--- src/rtl/fma_write_buffer.sv ---
// Packs per-beat FMA result words into memory-line-wide words held in two
// ping-pong slots, and presents each completed line with a valid/ack handshake.
module fma_write_buffer #(
  parameter int FMA_COUNT  = 2,
  parameter int WORD_WIDTH = 16,
  parameter int PHRASES    = 3,
  parameter int LINE_WIDTH = 96
) (
  input  logic                            clk_in,
  input  logic                            rst_n_in,
  input  logic [FMA_COUNT*WORD_WIDTH-1:0] fma_c_in,
  input  logic [FMA_COUNT-1:0]            fma_valid_in,
  input  logic                            flush_in,
  input  logic                            line_ack_in,
  output logic [LINE_WIDTH-1:0]           line_out,
  output logic                            line_valid_out,
  output logic [1:0]                      lines_pending_out,
  output logic                            overflow_out,
  output logic                            error_out
);

  localparam int PHRASE_WIDTH = FMA_COUNT * WORD_WIDTH;
  localparam int CNT_WIDTH    = $clog2(PHRASES + 1);
  localparam logic [CNT_WIDTH-1:0] LAST_CNT = CNT_WIDTH'(PHRASES);

  logic [LINE_WIDTH-1:0] slot_data [2];
  logic [LINE_WIDTH-1:0] data_nxt  [2];
  logic [1:0]            slot_full;
  logic [1:0]            full_nxt;
  logic                  wr_ptr, wr_nxt;
  logic                  rd_ptr, rd_nxt;
  logic [CNT_WIDTH-1:0]  cnt, cnt_nxt;
  logic                  ack_fire;
  logic                  beat_ok;
  logic                  beat_partial;
  logic                  drop;
  logic [LINE_WIDTH-1:0] out_nxt;
  logic                  valid_nxt;
  logic [1:0]            pending_nxt;

  // The ack is applied before the beat so a freed slot can absorb a beat in the
  // same cycle; the output register sees post-ack state but pre-fill state,
  // which gives the one-cycle completion latency and back-to-back lines.
  always_comb begin
    ack_fire     = line_ack_in && line_valid_out;
    beat_ok      = &fma_valid_in;
    beat_partial = (|fma_valid_in) && !beat_ok;
    data_nxt     = slot_data;
    full_nxt     = slot_full;
    wr_nxt       = wr_ptr;
    rd_nxt       = rd_ptr;
    cnt_nxt      = cnt;
    drop         = 1'b0;

    if (ack_fire) begin
      full_nxt[rd_ptr] = 1'b0;
      data_nxt[rd_ptr] = '0;
      rd_nxt           = ~rd_ptr;
    end

    out_nxt   = data_nxt[rd_nxt];
    valid_nxt = full_nxt[rd_nxt];

    if (beat_ok) begin
      if (full_nxt[wr_ptr]) begin
        drop = 1'b1;
      end else begin
        for (int p = 0; p < PHRASES; p++) begin
          if (cnt == CNT_WIDTH'(p)) begin
            data_nxt[wr_ptr][p*PHRASE_WIDTH +: PHRASE_WIDTH] = fma_c_in;
          end
        end
        cnt_nxt = cnt + CNT_WIDTH'(1);
      end
    end

    if ((cnt_nxt == LAST_CNT) || (flush_in && (cnt_nxt != '0))) begin
      full_nxt[wr_ptr] = 1'b1;
      cnt_nxt          = '0;
      wr_nxt           = ~wr_ptr;
    end

    pending_nxt = {1'b0, full_nxt[0]} + {1'b0, full_nxt[1]};
  end

  always_ff @(posedge clk_in or negedge rst_n_in) begin
    if (!rst_n_in) begin
      slot_data[0]      <= '0;
      slot_data[1]      <= '0;
      slot_full         <= '0;
      wr_ptr            <= 1'b0;
      rd_ptr            <= 1'b0;
      cnt               <= '0;
      line_out          <= '0;
      line_valid_out    <= 1'b0;
      lines_pending_out <= '0;
      overflow_out      <= 1'b0;
      error_out         <= 1'b0;
    end else begin
      slot_data[0]      <= data_nxt[0];
      slot_data[1]      <= data_nxt[1];
      slot_full         <= full_nxt;
      wr_ptr            <= wr_nxt;
      rd_ptr            <= rd_nxt;
      cnt               <= cnt_nxt;
      line_out          <= out_nxt;
      line_valid_out    <= valid_nxt;
      lines_pending_out <= pending_nxt;
      if (drop) begin
        overflow_out <= 1'b1;
      end
      if (beat_partial) begin
        error_out <= 1'b1;
      end
    end
  end

endmodule

--- config.mk ---
export PLATFORM = asap7
export DESIGN_NAME = fma_write_buffer
export DESIGN_NICKNAME = d
export VERILOG_FILES = /design/src/rtl/fma_write_buffer.sv
export SDC_FILE = /design/constraint.sdc
export NUM_CORES = 1
export LEC_CHECK = 0
export BUFFER_PORTS_ARGS = -buffer_cell BUFx2_ASAP7_75t_R
export CAP_MARGIN = 40
export CORE_ASPECT_RATIO = 0.5
export CORE_MARGIN = 1
export CORE_UTILIZATION = 54
export CORNER = TC
export DETAILED_ROUTE_END_ITERATION = 16
export GPL_TIMING_DRIVEN = 0
export PLACE_DENSITY = 0.78
export SYNTH_ARGS = -nofsm -noshare
export SYNTH_HDL_FRONTEND = slang
export SYNTH_SLANG_ARGS = --single-unit
--- constraint.sdc ---
# times in ps, capacitances in fF
create_clock -name clk_in -period 280 [get_ports clk_in]
set_input_delay 14 -clock clk_in [delete_from_list [all_inputs] [get_ports clk_in]]
set_output_delay 14 -clock clk_in [all_outputs]
set_load 1 [all_outputs]
==> results.yml, run 1 <==
synthesis:
  syn_inst: 1211
  ys_seq_area_share_pct: 59.4
  synth-warning-count: 1
  synth.area.top_cells: "DFFASRHQNx1 (59%), OA21x2 (10%), OAI21x1 (5.9%)"
  ys_ff_latch: 299
  syn_area_per_cell_um2: 0.157
  synth_top_area_share_pct: 59.4
  yosysTopAreaCell: "DFFASRHQNx1"
  ys_types: 26
  syn_area_um2: 191
pwr:
  p_total_w: 0.00615
  power_density_nw_per_um2: 24100
  ir_worst_vdd_uv: 12800
  p_leak_nw: 204
placement:
  gp_congestion: 0.594
  port_buffers: 138
  dpl.hpwl_um: 2970
die:
  initial_core_util_pct: 55.5
  core_um2: 344
  fp-row-count: 48
  die_x_um: 28.6
  num_io_pins: 139
  die_y_um: 15.3
  die_area_um2: 437
sta:
  clock_skew_ps: 9.35
  tightest_slew_ps: 238
  drv_slew: 0
  fin_crit_sh_pct: 120
  hold_viol_final: 0
  max_slew_margin_pct: 25.5
  rsz0062_at_grt: "true"
  max_freq_ghz: 2.97
  fin_ws_ps: -56.9
  final-setup-viol-count: 295
  fin_crit_ps: 337
critical_path:
  crit_fanout: 8
  rr_worst_depth: 9
  start_kind: "register"
  worstPathArrival_ps: 401
  cp-end-kind: "register"
  worstPathRequired_ps: 344
  path_class: "reg2reg"
run_status:
  failed_checks: "setup timing"
  status: "finished with violations"
routing:
  avgRoutedWirePerCell_um: 2.40
  routed-wl-m3_um: 2400
  drt-total-wl_um: 4750
  drtAntennaViolNets: 0
  first_pass_iters: 5
  drtIter0Drc: 432
  dr_total_vias: 14200
  m4_length_um: 771
  drt-m2-wl_um: 1440
  drc_errors: 0
  via_per_inst: 7.21
  top_layer: "M5"
grt:
  grtUsageTotal_pct: 12.1
  grt_pass1_vias: 12500
  grt_pass1_wl_um: 6710
  grt-ovfl-total: 0
  grt_max_degree: 101
clock_network:
  numCtsBuffers: 16
  root_buffer: "BUFx8"
  clk_latency_ps: 87
  clkTransAtPathRegs_ps: 19
  cts.sinks: 299
  cts_tree: "built"
  cts_buffer_depth: 3
  h-tree-depth: 1
hold_path:
  holdPathStages: 5
  hold_path.class: "in2reg"
cells_and_area:
  nets: 1884
  diodes: 0
  fin_util_pct: 74.1
  drive_gt1_share_pct: 39.3
  area_growth_pct: 33.6
run:
  maxCapViolCount: 0
-- where the power goes --
group	total [W]	switching (W)	leakage (nW)	internal (W)
Sequential	0.00199	0.000275	46.9	0.00172
Clock	0.000900	0.000436	9.90	0.000464
Combinational	0.00326	0.00149	147	0.00177
-- through the flow --
stage	area (um2)	worst slack, ps	cells	hold slack (ps)	setup TNS (ps)
3_3_place_gp	218	-266	1768	33.1	-81309
5_1_grt	255	-59.9	1977	2.41	-12580
3_5_place_dp	220	-52.3	1771	32.4	-8793
6_report	255	-56.9	1977	6.07	-11461
4_1_cts	242	-48.5	1944	1.69	-7363
2_1_floorplan	205	-28.8	1509	-7.16	-3137
-- kinds of logic after synthesis --
logic type | Yosys count | synth area share (%)
AO/OA/AOI/OAI | 398 | 21.5
flip-flops | 299 | 59.4
buffers and inverters | 293 | 8.73
AND/OR/NAND/NOR | 217 | 10.0
XOR/XNOR | 3 | 0.252
other | 1 | 0.0229
-- cells in the mapped netlist (all sizes together) --
library cell / instances
OR3: 4
AO21: 99
OA21: 193
AO32: 1
OAI21: 97
NOR2: 2
TIEHI: 1
AND4: 3
BUF: 86
OA31: 1
OA22: 1
AND3: 98
AOI22: 1
OR4: 5
NAND2: 99
AOI21: 1
OR2: 2
XNOR2: 3
AO221: 2
DFFASRHQN: 299
INV: 207
AOI211: 2
AND2: 4
-- worst paths after layout --
kind	startpoint	to	slack, ps
min	fma_valid_in[0]	error_out	6
max reg2reg	line_valid_out	slot_data[138]	-57
max	line_valid_out	slot_data[138]	-57
max in group asynchronous	rst_n_in	line_out[52]	131
min in group asynchronous	rst_n_in	line_out[15]	13
min reg2reg	slot_data[65]	line_out[65]	66
-- cell usage in the layout (no fill, tap or decap), types with 7 or more instances in the layout --
cell	n
BUFx3	34
AND3x1	98
BUFx16f	14
NAND2x1	14
NAND2x2	85
AO21x1	99
BUFx12f	45
INVx1	205
DFFASRHQNx1	299
BUFx2	272
BUFx8	8
OAI21x1	97
OA21x2	193
BUFx6f	44
BUFx4f	7
TIEHIx1	299
-- routing by layer --
layer  vias to the layer above  track usage, %
M1                        4845               -
M2                        7857            27.7
M3                        1367            26.1
M4                         180            3.33
M5                           0            2.08
M6                           0               0
M7                           -               0
-- layout make-up --
| cell class | instances | area [um2] |
|---|---|---|
| repair buffers | 325 | 31.8 |
| tie cells | 299 | 13.1 |
| fillers | 1463 | 88.9 |
| multi-input cells | 618 | 65.7 |
| inverters | 207 | 9.08 |
| well taps | 121 | 3.53 |
| flip-flops and latches | 299 | 113 |
| clock inverters | 3 | 0.365 |
| clock buffers | 25 | 6.17 |
| plain buffers | 80 | 11.6 |
-- what timing repair did --
item / in CTS / in global routing
gates cloned: 14 / 19
endpoints found under the setup margin: 287 / 290
setup buffers: 21 / 19
endpoints found under the hold margin: 280 / 2
pin swaps: 13 / 8
hold buffers: 111 / 1
-- worst max-delay path, cell delays in order, from the launching register on --
cell,delay [ps]
DFFASRHQNx1,65
BUFx3,26
OA31x2,27
AO221x1,32
BUFx3,25
OR4x1,43
BUFx6f,31
BUFx6f,27
OAI21x1,9
OA21x2,24
-- sequential cells by signal, indices dropped and copies added, names as in the netlist, 2 cells and up --
| register | flops |
|---|---|
| cnt | 2 |
| slot_data | 192 |
| lines_pending_out | 2 |
| line_out | 96 |
| slot_full | 2 |
No activity file was read; power rests on OpenSTA's default activity.
==> inputs of run 2 (changes only) <==
--- a/config.mk
+++ b/config.mk
@@ -5,6 +5,7 @@
 export SDC_FILE = /design/constraint.sdc
 export NUM_CORES = 1
 export LEC_CHECK = 0
+export ABC_AREA = 1
 export BUFFER_PORTS_ARGS = -buffer_cell BUFx2_ASAP7_75t_R
 export CAP_MARGIN = 40
 export CORE_ASPECT_RATIO = 0.5
@@ -14,6 +15,7 @@
 export DETAILED_ROUTE_END_ITERATION = 16
 export GPL_TIMING_DRIVEN = 0
 export PLACE_DENSITY = 0.78
+export SKIP_LAST_GASP = 1
 export SYNTH_ARGS = -nofsm -noshare
 export SYNTH_HDL_FRONTEND = slang
 export SYNTH_SLANG_ARGS = --single-unit
==> results.yml, run 2 <==
clock_network:
  cts_tree: "built"
  numCtsBuffers: 15
  h-tree-depth: 1
  root_buffer: "BUFx8"
  cts_buffer_depth: 3
  clkTransAtPathRegs_ps: 22
  clk_latency_ps: 85
  cts.sinks: 299
sta:
  max_freq_ghz: 3.04
  fin_crit_ps: 329
  clock_skew_ps: 8.74
  hold_viol_final: 0
  fin_ws_ps: -48.7
  final-setup-viol-count: 271
  max_slew_margin_pct: 28.1
  holdWs_ps: 0.829
  tightest_slew_ps: 230
  fin_tns_setup_ps: -6904
  drv_slew: 0
  rsz0062_at_grt: "true"
  fin_crit_sh_pct: 117
grt:
  grt_pass1_wl_um: 6570
  grt_pass1_vias: 12600
  grt_max_degree: 89
  grtUsageTotal_pct: 11.9
  grt-ovfl-total: 0
routing:
  dr_total_vias: 13900
  first_pass_iters: 4
  drtIter0Drc: 450
  drtAntennaViolNets: 0
  via_per_inst: 7.00
  drc_errors: 0
  avgRoutedWirePerCell_um: 2.19
  drt-total-wl_um: 4340
cells_and_area:
  area_growth_pct: 27.0
  multi_input_area_um2: 59.7
  top_regs: "slot_data x192, line_out x96"
  nFillCells: 1570
  register_area_um2: 113
  fin_area_um2: 241
  regMostFlops: "slot_data"
  drive_gt1_share_pct: 24.0
  final_cell_mix: "DFFASRHQNx1 (299), TIEHIx1 (299), BUFx2 (272)"
  largest_reg_flops: 192
  diodes: 0
  nets: 1891
synthesis:
  synth-warning-count: 1
  syn_inst: 1250
  synth_common_cells: "DFFASRHQNx1 (299), INVx1 (241), AO21x1 (195)"
  synth.area.top_cells: "DFFASRHQNx1 (60%), AO21x1 (9.0%), OAI21x1 (6.2%)"
  synth_top_area_share_pct: 59.8
  ys_ff_latch: 299
  synth_most_common_cell: "DFFASRHQNx1"
  yosysTopAreaCell: "DFFASRHQNx1"
  ys_seq_area_share_pct: 59.8
  syn_area_um2: 189
  syn_area_per_cell_um2: 0.152
  synthArstFlopShare_pct: 100
  ys_types: 28
  synthFlopType: "DFFASRHQNx1"
pwr:
  power_density_nw_per_um2: 15600
  p_total_w: 0.00375
  ir_worst_vdd_uv: 6260
  p_leak_nw: 190
die:
  num_io_pins: 139
  core_um2: 343
  initial_core_util_pct: 55.3
  die_x_um: 28.5
  die_area_um2: 434
  die_y_um: 15.2
  fp-row-count: 48
critical_path:
  worstPathArrival_ps: 390
  cp_slowest_cell: "DFFASRHQNx1"
  cp_num_buf_inv: 3
  path_cells: "BUFx6f -> NAND3x2 -> AOI21x1 -> OAI21x1 -> NOR2x2 -> NAND2x2 -> INVx4 -> BUFx6f -> OR3x1 -> OAI21x1"
  path_class: "reg2reg"
  crit_family: "simple AND/OR/NAND/NOR gates"
  cp-end-kind: "register"
  critPathMaxStageDelay_ps: 76
  crit_fanout: 6
  start_kind: "register"
  worstPathRequired_ps: 341
hold_path:
  hold_path.class: "in2async"
run:
  maxCapViolCount: 0
run_status:
  failed_checks: "setup timing"
  status: "finished with violations"
placement:
  dpl.hpwl_um: 3050
  gp_congestion: 0.582
  placed_area_um2: 218
  port_buffers: 138
-- run 2: cell count changes after synthesis, moves of 17 or more --
| cell | change |
|---|---|
| INVx1 | +34 |
| NAND2x1 | -91 |
| AO21x1 | +96 |
| BUFx3 | -17 |
| OA21x2 | -165 |
| OR3x1 | +64 |
| NOR2x1 | +99 |
-- run 2: per-layer routing --
metal,vias up,share of wire [%],GRT usage [%],routed length (um)
M7,-,0,0,0
M6,0,0,0,0
M5,0,3.2,2.06,137
M4,156,14,2.40,599
M3,1196,52,25.7,2250
M2,7671,31,28.1,1350
M1,4843,-,-,-
-- run 2: cell type report --
class	count	area share [%]
sequential	299	47.1
multi-input combinational	624	24.8
timing repair buffer	286	10.0
tie	299	5.43
inverter	248	4.71
buffer	79	4.08
clock buffer	23	2.30
tap	121	1.47
timing repair inverter	1	0.0485
clock inverter	1	0.0303
-- run 2: power breakdown --
| group | switching [W] | leakage (nW) | internal (W) | total, W |
|---|---|---|---|---|
| sequential | 0.000130 | 44.0 | 0.00128 | 0.00141 |
| combinational | 0.000877 | 138 | 0.000655 | 0.00153 |
| clock | 0.000407 | 8.47 | 0.000410 | 0.000817 |
| total | 0.00141 | 190 | 0.00234 | 0.00375 |
-- run 2: what timing repair did --
action,in CTS,in global routing
pin swaps,20,8
endpoints found under the hold margin,289,0
gates cloned,11,6
hold buffers,110,0
setup endpoints to repair,288,286
setup buffers,16,5
-- run 2: cell families (layout without fill, tap and decap cells) --
logic type	after synthesis	count (layout)	share of synthesized area, %
AO/OA/AOI/OAI	330	330	17.1
buffers and inverters	327	638	9.00
flip-flops	299	299	59.8
AND/OR/NAND/NOR	291	292	13.9
XOR/XNOR	2	2	0.169
other	1	299	0.0231
-- run 2: final timing paths --
| check | to | depth (start not counted) | slack [ps] | startpoint |
|---|---|---|---|---|
| min reg2reg | line_out[91] | 2 | 60 | slot_data[91] |
| min | slot_data[77] | 5 | 0.8 | rst_n_in |
| max | slot_data[145] | 10 | -49 | rd_ptr |
| max reg2reg | slot_data[145] | 10 | -49 | rd_ptr |
| max in group asynchronous | line_out[28] | 8 | 70 | rst_n_in |
| min in group clk_in | error_out | 6 | 7 | fma_valid_in[0] |
-- run 2: through the flow --
stage,utilization [%],cells,setup slack [ps]
after floorplan,-,1548,-35.2
after global placement,63.2,1807,-270
after detailed placement,63.6,1810,-81.3
after CTS,69.5,1971,-37.3
after global routing,70.2,1981,-51.1
final,70.2,1981,-48.7
-- run 2: tightest hold or removal path, cell delays in order --
cell and delay (ps):
BUFx2 13, BUFx2 15, BUFx2 16, BUFx8 21, BUFx8 34
==> inputs of run 3 (changes only) <==
--- a/config.mk
+++ b/config.mk
@@ -5,7 +5,6 @@
 export SDC_FILE = /design/constraint.sdc
 export NUM_CORES = 1
 export LEC_CHECK = 0
-export ABC_AREA = 1
 export BUFFER_PORTS_ARGS = -buffer_cell BUFx2_ASAP7_75t_R
 export CAP_MARGIN = 40
 export CORE_ASPECT_RATIO = 0.5
==> results.yml, run 3 (synthesis gave the netlist of run 1 again) <==
critical_path:
  critPathMaxStageDelay_ps: 65
  crit_fanout: 10
  cp_slowest_cell: "DFFASRHQNx1"
  crit_family: "buffers and inverters"
  path_class: "reg2reg"
  worstPathArrival_ps: 399
  start_kind: "register"
  worstPathRequired_ps: 344
  crit_path_start: "line_valid_out"
  cp_num_buf_inv: 4
  path_cells: "BUFx3 -> OA31x2 -> AO221x1 -> BUFx3 -> INVx1 -> AND4x2 -> BUFx6f -> AO21x1"
  r2r_slack_ps: -55
  reg2reg_from: "line_valid_out"
  cp-end-kind: "register"
  crit_top_cell: "BUFx3"
pwr:
  ir_worst_vdd_uv: 12800
  p_leak_nw: 204
  pwr-share-clk_pct: 14.7
  switchingPower_w: 0.00220
  p_comb_share_pct: 52.9
  power_density_nw_per_um2: 24100
  internal_power_w: 0.00394
  p_sw_share_pct: 35.8
  power_frac_seq_pct: 32.4
run_status:
  status: "finished with violations"
  failed_checks: "setup timing"
sta:
  fin_crit_sh_pct: 120
  clock_skew_ps: 9.73
  final-setup-viol-count: 294
  hold_viol_final: 0
  holdWs_ps: 5.65
  fin_crit_ps: 335
  fin_ws_ps: -54.8
  max_slew_margin_pct: 29.2
  drv_slew: 0
  tightest_slew_ps: 227
  rsz0062_at_grt: "true"
  max_freq_ghz: 2.99
die:
  core_um2: 344
  die_y_um: 15.3
  num_io_pins: 139
  die_x_um: 28.6
  fp-row-count: 48
  initial_core_util_pct: 55.5
  die_area_um2: 437
placement:
  dpl.hpwl_um: 2970
  placed_area_um2: 220
  placed_cells: 1771
  port_buffers: 138
  gp_congestion: 0.594
  place_ws_ps: -52.3
grt:
  grt_pass1_vias: 12500
  grt_pass1_wl_um: 6710
  grt-ovfl-total: 0
  grt_max_degree: 101
  grtUsageTotal_pct: 12.1
routing:
  dr_total_vias: 14200
  drt-total-wl_um: 4750
  via_per_inst: 7.16
  avgRoutedWirePerCell_um: 2.40
  drtIter0Drc: 427
  drc_errors: 0
  drtAntennaViolNets: 0
  first_pass_iters: 6
hold_path:
  worstHoldStart: "fma_valid_in[0]"
  hold_path.class: "in2reg"
clock_network:
  h-tree-depth: 1
  root_buffer: "BUFx8"
  cts_tree: "built"
  clkTransAtPathRegs_ps: 19
  clk_latency_ps: 87
  numCtsBuffers: 16
  cts_buffer_depth: 3
  cts.sinks: 299
cells_and_area:
  drive_gt1_share_pct: 39.3
  diodes: 0
  final_cells: 1977
  area_growth_pct: 33.5
  top_regs: "slot_data x192, line_out x96"
  regMostFlops: "slot_data"
  nets: 1884
  final_cell_mix: "DFFASRHQNx1 (299), TIEHIx1 (299), BUFx2 (272)"
  largest_reg_flops: 192
  fin_area_um2: 255
run:
  maxCapViolCount: 0
run 3: changes by cell type in the layout (fill, tap and decap cells not counted), moves of 6 or more:
cell	before	now
OR3x1	68	4
BUFx6f	33	43
AO21x1	195	99
OA21x2	28	193
BUFx12f	14	45
NAND2x2	5	85
BUFx4f	13	7
INVx1	236	205
NOR2x1	101	1
NAND2x1	5	14
run 3: power groups by stage:
| stage | clock network, W | registers [W] | logic (W) |
|---|---|---|---|
| 6_report | 0.000903 | 0.00199 | 0.00325 |
| 5_1_grt | 0.000931 | 0.00201 | 0.00336 |
| 4_1_cts | 0.000899 | 0.00194 | 0.00257 |
| 3_5_place_dp | 0 | 0.00197 | 0.00236 |
| 3_3_place_gp | 0 | 0.00197 | 0.00232 |
| 2_1_floorplan | 0 | 0.00194 | 0.00182 |
run 3: repair_timing:
item,CTS,global route
hold endpoints to repair,280,2
setup endpoints to repair,287,290
hold buffers,111,1
setup buffers,21,19
gates cloned,14,19
pin swaps,12,8
run 3: per-stage QoR:
step	power, W	setup TNS (ps)	utilization, %
after floorplan	0.00376	-3137	-
after global placement	0.00429	-81309	63.5
after detailed placement	0.00433	-8793	63.9
after CTS	0.00541	-7395	70.2
after global routing	0.00630	-12626	74.1
final	0.00615	-11065	74.1
run 3: final cells by class:
type,count,area (um2)
sequential,299,113
fill,1460,89.0
multi-input combinational,618,65.7
timing repair buffer,325,31.8
tie,299,13.1
buffer,80,11.5
inverter,207,9.08
clock buffer,25,6.17
tap,121,3.53
clock inverter,3,0.365
run 3: path summary, 6_finish.rpt:
path | end | cells past startpoint
worst max-delay path | slot_data[18] | 8
min in group asynchronous | line_out[15] | 6
worst min register to register | line_out[65] | 2
worst max register to register | slot_data[18] | 8
max in group asynchronous | slot_data[18] | 8
worst min-delay path | error_out | 5
run 3: layer usage:
metal / vias to the layer above / part of all wire [%] / track usage (%) / wire length (um)
M1: 4845 / - / - / -
M2: 7784 / 30 / 27.7 / 1430
M3: 1360 / 51 / 26.1 / 2420
M4: 173 / 16 / 3.33 / 757
M5: 2 / 2.9 / 2.09 / 139
M6: 0 / 0.021 / 0 / 1
M7: - / 0 / 0 / 0
run 3: worst register-to-register path: stages, from the launching register on:
cell and delay (ps):
DFFASRHQNx1 65, BUFx3 26, OA31x2 26, AO221x1 32, BUFx3 25, INVx1 18
AND4x2 62, BUFx6f 35, AO21x1 23
